[config.mk]
export PLATFORM = ihp-sg13g2
export DESIGN_NAME = acia_rx_ctrl
export DESIGN_NICKNAME = d
export VERILOG_FILES = /design/src/rtl/acia_pkg.sv /design/src/rtl/acia_rx_fifo.sv /design/src/rtl/acia_rx_ctrl.sv
export SDC_FILE = /design/constraint.sdc
export NUM_CORES = 1
export LEC_CHECK = 0
export ABC_AREA = 1
export ABC_CLOCK_PERIOD_IN_PS = 1000
export BUFFER_PORTS_ARGS = -buffer_cell sg13g2_buf_4
export CORE_MARGIN = 25
export CORE_UTILIZATION = 50
export CTS_CLUSTER_SIZE = 6
export DETAILED_ROUTE_END_ITERATION = 7
export PLACE_DENSITY = 0.77
export SKIP_LAST_GASP = 1
export SLEW_MARGIN = 40
export SYNTH_ARGS = -nofsm -noshare
export SYNTH_HDL_FRONTEND = slang
export SYNTH_SLANG_ARGS = --single-unit
[constraint.sdc]
create_clock -name PHI2 -period 1 [get_ports PHI2]
set_input_delay 0.2 -clock PHI2 [delete_from_list [all_inputs] [get_ports PHI2]]
set_output_delay 0.2 -clock PHI2 [all_outputs]
set_load 0.02 [all_outputs]
[src/rtl/acia_pkg.sv]
// Shared definitions for the ACIA receive controller.
// Defining ACIA_RX_FIFO_EN selects a 4-entry receive buffer; otherwise a single holding register.
package acia_pkg;

   typedef enum logic [1:0] {
      ST_IDLE     = 2'd0,
      ST_TAKE     = 2'd1,
      ST_WAIT_CLR = 2'd2
   } rx_state_t;

`ifdef ACIA_RX_FIFO_EN
   localparam int ACIA_RX_DEPTH = 4;
`else
   localparam int ACIA_RX_DEPTH = 1;
`endif

   // Entry layout: {overflow, parity, frame, data[7:0]}
   localparam int ACIA_RX_ENTRY_W = 11;
   typedef logic [ACIA_RX_ENTRY_W-1:0] rx_entry_t;

   localparam int ACIA_RX_PTR_W = (ACIA_RX_DEPTH > 1) ? $clog2(ACIA_RX_DEPTH) : 1;
   localparam int ACIA_RX_CNT_W = $clog2(ACIA_RX_DEPTH + 1);

   function automatic logic [ACIA_RX_PTR_W-1:0] rx_ptr_next(input logic [ACIA_RX_PTR_W-1:0] p);
      if (p == ACIA_RX_PTR_W'(ACIA_RX_DEPTH - 1))
         return '0;
      else
         return p + ACIA_RX_PTR_W'(1);
   endfunction

endpackage

[src/rtl/acia_rx_fifo.sv]
// Receive buffer storage: circular buffer with explicit count, depth from acia_pkg.
// When empty, head shows the last popped entry so the CPU view holds steady.
module acia_rx_fifo
   import acia_pkg::*;
(
   input  logic      PHI2,
   input  logic      RESET,
   input  logic      push,
   input  rx_entry_t push_data,
   input  logic      pop,
   output logic      full,
   output logic      empty,
   output rx_entry_t head
);

   rx_entry_t                mem [ACIA_RX_DEPTH];
   logic [ACIA_RX_PTR_W-1:0] wr_ptr;
   logic [ACIA_RX_PTR_W-1:0] rd_ptr;
   logic [ACIA_RX_CNT_W-1:0] cnt;
   rx_entry_t                last_q;
   logic                     do_push;
   logic                     do_pop;

   assign full    = (cnt == ACIA_RX_CNT_W'(ACIA_RX_DEPTH));
   assign empty   = (cnt == '0);
   assign do_push = push & ~full;
   assign do_pop  = pop & ~empty;

   always_ff @(posedge PHI2 or negedge RESET) begin
      if (!RESET) begin
         wr_ptr <= '0;
         rd_ptr <= '0;
         cnt    <= '0;
         last_q <= '0;
      end else begin
         if (do_push)
            wr_ptr <= rx_ptr_next(wr_ptr);
         if (do_pop) begin
            rd_ptr <= rx_ptr_next(rd_ptr);
            last_q <= mem[rd_ptr];
         end
         case ({do_push, do_pop})
            2'b10:   cnt <= cnt + ACIA_RX_CNT_W'(1);
            2'b01:   cnt <= cnt - ACIA_RX_CNT_W'(1);
            default: cnt <= cnt;
         endcase
      end
   end

   // Storage needs no reset: it is never visible while the count is zero.
   always_ff @(posedge PHI2) begin
      if (do_push)
         mem[wr_ptr] <= push_data;
   end

   assign head = empty ? last_q : mem[rd_ptr];

endmodule

[src/rtl/acia_rx_ctrl.sv]
// ACIA receive controller: take handshake with the receiver, buffer, CPU read and IRQB.
// Buffer depth is 4 with ACIA_RX_FIFO_EN defined, 1 otherwise.
//
// state       | meaning
// ------------+------------------------------------------------------------
// ST_IDLE     | waiting for RXFULL_IN with buffer room; byte pushed on exit
// ST_TAKE     | RXTAKEN high for this single cycle
// ST_WAIT_CLR | waiting for receiver to drop RXFULL_IN before next capture
module acia_rx_ctrl
   import acia_pkg::*;
(
   input  logic       PHI2,
   input  logic       RESET,
   input  logic [7:0] RXDATA_IN,
   input  logic       RXFULL_IN,
   input  logic       FRAME_IN,
   input  logic       PARITY_IN,
   input  logic       OVERFLOW_IN,
   input  logic       CS_RD,
   input  logic       IRQ_EN,
   output logic       RXTAKEN,
   output logic [7:0] DOUT,
   output logic       DAV,
   output logic       ERR_FRAME,
   output logic       ERR_PARITY,
   output logic       ERR_OVR,
   output logic       IRQB
);

   rx_state_t state;
   rx_entry_t head;
   logic      fifo_full;
   logic      fifo_empty;
   logic      push;

   // Full is judged on the pre-pop count, so a same-edge read never makes room.
   assign push = (state == ST_IDLE) & RXFULL_IN & ~fifo_full;

   always_ff @(posedge PHI2 or negedge RESET) begin
      if (!RESET) begin
         state   <= ST_IDLE;
         RXTAKEN <= 1'b0;
      end else begin
         case (state)
            ST_IDLE: begin
               RXTAKEN <= 1'b0;
               if (push) begin
                  state   <= ST_TAKE;
                  RXTAKEN <= 1'b1;
               end
            end
            ST_TAKE: begin
               RXTAKEN <= 1'b0;
               state   <= ST_WAIT_CLR;
            end
            ST_WAIT_CLR: begin
               RXTAKEN <= 1'b0;
               if (!RXFULL_IN)
                  state <= ST_IDLE;
            end
            default: begin
               RXTAKEN <= 1'b0;
               state   <= ST_IDLE;
            end
         endcase
      end
   end

   acia_rx_fifo u_fifo (
      .PHI2      (PHI2),
      .RESET     (RESET),
      .push      (push),
      .push_data ({OVERFLOW_IN, PARITY_IN, FRAME_IN, RXDATA_IN}),
      .pop       (CS_RD),
      .full      (fifo_full),
      .empty     (fifo_empty),
      .head      (head)
   );

   assign DOUT       = head[7:0];
   assign ERR_FRAME  = head[8];
   assign ERR_PARITY = head[9];
   assign ERR_OVR    = head[10];
   assign DAV        = ~fifo_empty;
   assign IRQB       = ~(IRQ_EN & DAV);

endmodule

==> metrics.cfg, run 1 <==
[outcome]
status=finished clean

[floorplanning]
io_pins=30
taps=0
fp.dieH_um=115
die_area_mm2=0.0133
core.rowCount=16
core_mm2=0.00392
initial_core_util_pct=54.5
dieWidth_um=115

[clock_network]
cts.hold.buffers_added=0
cts_sinks=26
cts_buffers=5
clkSlewWorstSetupHoldPaths_ns=0.07
clockBufferDepth=2
clk_root_buffer_cell=buf_2
cts_tree=done
insertion_delay_ns=0.21
cts_max_level=2

[routing]
via_per_inst=5.15
wirelength_mm=4.14
route.metal3.wl_mm=1.78
ant_nets=0
wl_metal2_mm=2.28
drtIter0Drc=38
drc=0
wl_per_cell_um=22.2
first_pass_iters=4
num_vias=963
metal4_length_um=84

[synthesis]
synth.avg_cell_area_um2=15.9
synth_comb_area_leader=simple AND/OR/NAND/NOR gates
synthXorXnorAreaFrac_pct=0
synth_simple_gate_area_share_pct=21.8
ys_warn_count=1
syn_area_mm2=0.00214
ys_seq_elements=26
synth_mux_area_share_pct=0.850
syn_inst=134
yosysSeqAreaShare_pct=59.6
post_synth_num_cell_types=14
synth-compound-area-share_pct=9.77

[grt]
grt_pass1_vias=1015
track_usage_pct=4.36
antenna_found_initial=0
grt_pass1_wl_mm=6.42
overflow=0
grt_max_degree=9

[power]
pwr_density_cell_mw_per_mm2=1600
vdd_drop_max_uv=15300
leakagePower_nw=84.8

[final_layout]
synthToLayoutAreaGrowth_pct=36.4
diodes=0
final_util_pct=74.4
nets=203
layout-drive-gt1-share_pct=31.0

[critical_path]
start_kind=flop
cp_max_fo=8
timing.rr.end=u_fifo.mem[0][7]$_DFFE_PP_
rr_startpoint=u_fifo.full$_DFFE_PN0P_
max_stage_delay_ns=0.26
startpoint=u_fifo.full$_DFFE_PN0P_
crit_top_cell=buf_8
required_ns=0.80
critPathCaptureType=output port
ff2ff_path_depth=5
rrSetupSlack_ns=0.09
path_cells=buf_8 -> nor2_1 -> a21oi_2 -> buf_8
cpMaxStageDelayCell=dfrbpq_2
worstSetupPathType=flop to output port
crit_arrival_ns=0.80

[placement]
gp_congestion=0.480
dp_hpwl_mm=3.28
io_buffers=29

[worst_hold_path]
holdPathEnd=u_fifo.full$_DFFE_PN0P_
hold_path_depth=2
hp-class=primary input to flop
hold_start=CS_RD

[sta]
hold_ws_ns=0.143
worst_slew_pin_slew_ns=0.140
hold_viol=0
drv_fanout=0
finalClockSkew_ns=0.00746
period_needed_ns=1.00
max_slew_margin_pct=94.4
min_period_over_period_pct=100
report.final.slew_viol_count=0
setup_viol=0
fmax_mhz=1000
rsz0062_at_grt=true

[run]
drv_cap=0

==> flip-flops by register name, summed over array words and instances, names as in the netlist <==
name / count
state: 2
RXTAKEN: 1
u_fifo.full: 1
u_fifo.last_q: 11
u_fifo.mem: 11
==> cell families (layout without fill, tap and decap cells) <==
kind of cell,count (synthesis),count (layout)
other,1,11
AND/OR/NAND/NOR,60,60
multiplexers,1,1
buffers and inverters,23,66
flip-flops,26,26
AO/OA/AOI/OAI,23,23
==> placed cells by master (no fill, tap or decap) <==
cell type  Yosys  layout
nand2_1       35      34
dfrbpq_1      26      25
buf_4          2      22
inv_1         15      17
o21ai_1       12      12
nand3_1       11      11
buf_8          0      11
tiehi          1      11
buf_1          2       9
a21oi_2        0       8
nor2_2         2       7
buf_2          4       7
nor2_1        11       6
a21oi_1       11       3
nand2_2        1       2
mux2_1         1       1
dfrbpq_2       0       1
==> synth_stat cells <==
library cell,number,area (µm²)
tiehi,1,7.26
nor2_1,11,79.8
nand2_2,1,10.9
a21oi_1,11,99.8
dfrbpq_1,26,1270
nand3_1,11,99.8
nor2_2,2,21.8
nand2_1,35,254
buf_2,4,36.3
mux2_1,1,18.1
buf_4,2,29.0
o21ai_1,12,109
buf_1,2,14.5
inv_1,15,81.6
==> critical path: cells and delay by family (launching register included) <==
kind                   cells  cell delay (ns)
DFF                        1             0.26
buffers and inverters      2             0.20
AOI/OAI and AO/OA          1             0.08
and+or+nand+nor            1             0.05
==> report_power, final <==
group          switching (mW)  internal (mW)
sequential              0.204           2.08
clock                   0.212          0.107
combinational            1.01           1.06
==> timing repair <==
item,4_1_cts,5_1_grt
pin swaps,0,5
setup endpoints to repair,11,11
hold endpoints to repair,0,0
resized for setup,6,24
setup buffers,1,1
==> layout make-up <==
class | instances | area, µm²
tie | 11 | 79.8
timing repair buffer | 44 | 662
sequential | 26 | 1280
multi-input combinational | 84 | 758
inverter | 15 | 81.6
clock buffer | 5 | 45.4
clock inverter | 2 | 10.9
fill | 183 | 1010
==> worst max-delay path by stage <==
| stage | slack [ns] | endpoint | cells after the start |
|---|---|---|---|
| after floorplan | 0.07 | DOUT[4] | 4 |
| final | 0.0002 | ERR_FRAME | 4 |
| after CTS | -0.005 | ERR_OVR | 4 |
| after detailed placement | 0.10 | u_fifo.mem[0][7]$_DFFE_PP_ | 6 |
| after global routing | -0.07 | DOUT[3] | 3 |
| after global placement | 0.13 | u_fifo.mem[0][7]$_DFFE_PP_ | 6 |
==> routing by layer <==
layer	global-route usage [%]	share of wire, %
Metal3	6.83	43
Metal4	0	2.0
Metal5	0	0
Metal2	11.1	55
==> stage by stage <==
step	TNS (ns)	cell area [µm²]	std cells	power (mW)	setup slack, ns
2_1_floorplan	0	2210	144	3.15	0.0699
3_3_place_gp	0	2650	178	3.81	0.134
3_5_place_dp	0	2650	178	3.88	0.101
4_1_cts	-0.00494	2730	186	4.25	-0.00494
5_1_grt	-0.567	2910	187	4.96	-0.0653
6_report	0	2910	187	4.67	0.000246
Note: power is estimated with default switching activity, not from simulation.
==> run 2, diff against run 1 <==
Settings changed: ABC_CLOCK_PERIOD_IN_PS 1000 to 1200, CORE_AREA set to 25 25 88 91, CORE_MARGIN 25 to unset, CORE_UTILIZATION 50 to unset, DIE_AREA set to 0 0 113 116, PLACE_DENSITY 0.77 to 0.83.
Clock period 1 ns to 1.2 ns, I/O delays scaled along.
==> metrics.cfg, run 2 (synthesis results as in run 1) <==
[critical_path]
worstSetupPathType=flop to output port
cp_max_fo=8  ; unchanged
start_kind=flop
crit_arrival_ns=0.86  ; +0.06 ns
critPathCaptureType=output port
required_ns=0.96  ; +0.16 ns

[routing]
ant_nets=0  ; unchanged
first_pass_iters=4  ; unchanged
wl_per_cell_um=20.4  ; -7.7%
num_vias=965  ; +0.21%
via_per_inst=5.19  ; +0.75%
wirelength_mm=3.80  ; -8.2%
drc=0  ; unchanged
drtIter0Drc=40  ; +5.3%

[floorplanning]
initial_core_util_pct=53.3  ; -1.2 points
core.rowCount=17  ; +1
dieWidth_um=113  ; -2.0%
die_area_mm2=0.0131  ; -1.5%
fp.dieH_um=116  ; +0.56%
taps=0  ; unchanged
core_mm2=0.00401  ; +2.3%
io_pins=30  ; unchanged

[placement]
dpl-instance-area_mm2=0.00263  ; -0.62%
io_buffers=29  ; unchanged
gp_congestion=0.481  ; +0.25%
dp_hpwl_mm=3.07  ; -6.3%
place_ws_ns=0.217  ; +0.116 ns

[power]
vdd_drop_max_uv=4420  ; -71%
pwr_density_cell_mw_per_mm2=1270  ; -21%
leakagePower_nw=96.9  ; +14%
finalPower_mw=3.45  ; -26%

[grt]
antenna_found_initial=0  ; unchanged
grt_max_degree=9  ; unchanged
grt_pass1_vias=991  ; -2.4%
overflow=0  ; unchanged
grt_pass1_wl_mm=6.24  ; -2.8%
track_usage_pct=4.43  ; +0.071 points

[sta]
drv_fanout=0  ; unchanged
hold_viol=0  ; unchanged
min_period_over_period_pct=91.6
rsz0062_at_grt=false
worst_slew_pin_slew_ns=0.149  ; +0.00904 ns
period_needed_ns=1.10
setup_ws_ns=0.101  ; +0.101 ns
fmax_mhz=910
finalClockSkew_ns=0.00764  ; +0.000188 ns
tns_ns=0  ; unchanged
setup_viol=0  ; unchanged
report.final.slew_viol_count=0  ; unchanged
max_slew_margin_pct=94.1  ; -0.36 points

[final_layout]
ff_latch_area_mm2=0.00128  ; unchanged
final_cell_area_mm2=0.00271  ; -6.9%
diodes=0  ; unchanged
layout-drive-gt1-share_pct=21.5  ; -9.5 points
mostFrequentLayoutCell=nand2_1
fill_cells=203  ; +11%
nets=202  ; -0.49%
multi_input_area_um2=693  ; -8.6%
final_cell_mix=35 x nand2_1, 29 x buf_4, 25 x dfrbpq_1, 17 x inv_1
reg_top3=u_fifo.last_q (11), u_fifo.mem (11), state (2)
synthToLayoutAreaGrowth_pct=27.0

[clock_network]
insertion_delay_ns=0.20  ; about the same
clkSlewWorstSetupHoldPaths_ns=0.07  ; about the same
cts_max_level=2  ; unchanged
cts_buffers=5  ; unchanged
cts_tree=done
clk_root_buffer_cell=buf_2
cts_sinks=26  ; unchanged
clockBufferDepth=2  ; unchanged

[outcome]
status=finished clean

[worst_hold_path]
hp-class=primary input to flop

[run]
drv_cap=0  ; unchanged

-- run 2: metrics by stage --
step	util [%]	instances	hold WS, ns
finish	67.6	186	0.189
detailed placement	65.6	176	0.281
floorplan	-	144	0.265
CTS	67.1	183	0.177
global route	67.6	186	0.163
global placement	65.6	176	0.277
-- run 2: worst max-delay path: stages (launching register included) --
cell and delay [ns]:
dfrbpq_2 0.22, buf_2 0.12, buf_1 0.09, a21oi_1 0.10, buf_4 0.13
-- run 2: layout make-up --
type / instances / share of cell area [%]
flip-flops and latches: 26 / 47.0
inverters: 15 / 3.01
repair buffers: 43 / 19.4
tie cells: 11 / 2.94
clock buffers: 5 / 1.67
multi-input cells: 84 / 25.6
clock inverters: 2 / 0.401
-- run 2: path summary, 6_finish.rpt --
| path | endpoint | cells after the start | start | slack (ns) |
|---|---|---|---|---|
| min reg2reg | u_fifo.last_q[9]$_DFFE_PN0P_ | 2 | u_fifo.last_q[9]$_DFFE_PN0P_ | 0.30 |
| max in group asynchronous | u_fifo.last_q[1]$_DFFE_PN0P_ | 2 | RESET | 0.75 |
| min | u_fifo.full$_DFFE_PN0P_ | 2 | CS_RD | 0.19 |
| min in group asynchronous | u_fifo.last_q[10]$_DFFE_PN0P_ | 1 | RESET | 0.25 |
| max reg2reg | u_fifo.mem[0][6]$_DFFE_PP_ | 6 | u_fifo.full$_DFFE_PN0P_ | 0.26 |
| max | DOUT[0] | 4 | u_fifo.full$_DFFE_PN0P_ | 0.10 |
-- run 2: power by group --
part	switching [mW]	internal [mW]
Sequential	0.150	1.74
Combinational	0.716	0.581
Clock	0.173	0.0889
-- run 2: routing by layer --
layer   up-vias  routed length (µm)  GRT usage [%]
Metal5        -                   0              0
Metal4        0                  60              0
Metal3       15                1600           6.69
Metal2      418                2140           11.5
Metal1      532                   -              -
-- run 2: timing repair --
item	4_1_cts	5_1_grt
resized for setup	1	1
hold buffers	0	0
cloned	0	0
endpoints found under the setup margin	3	10
setup buffers	0	3
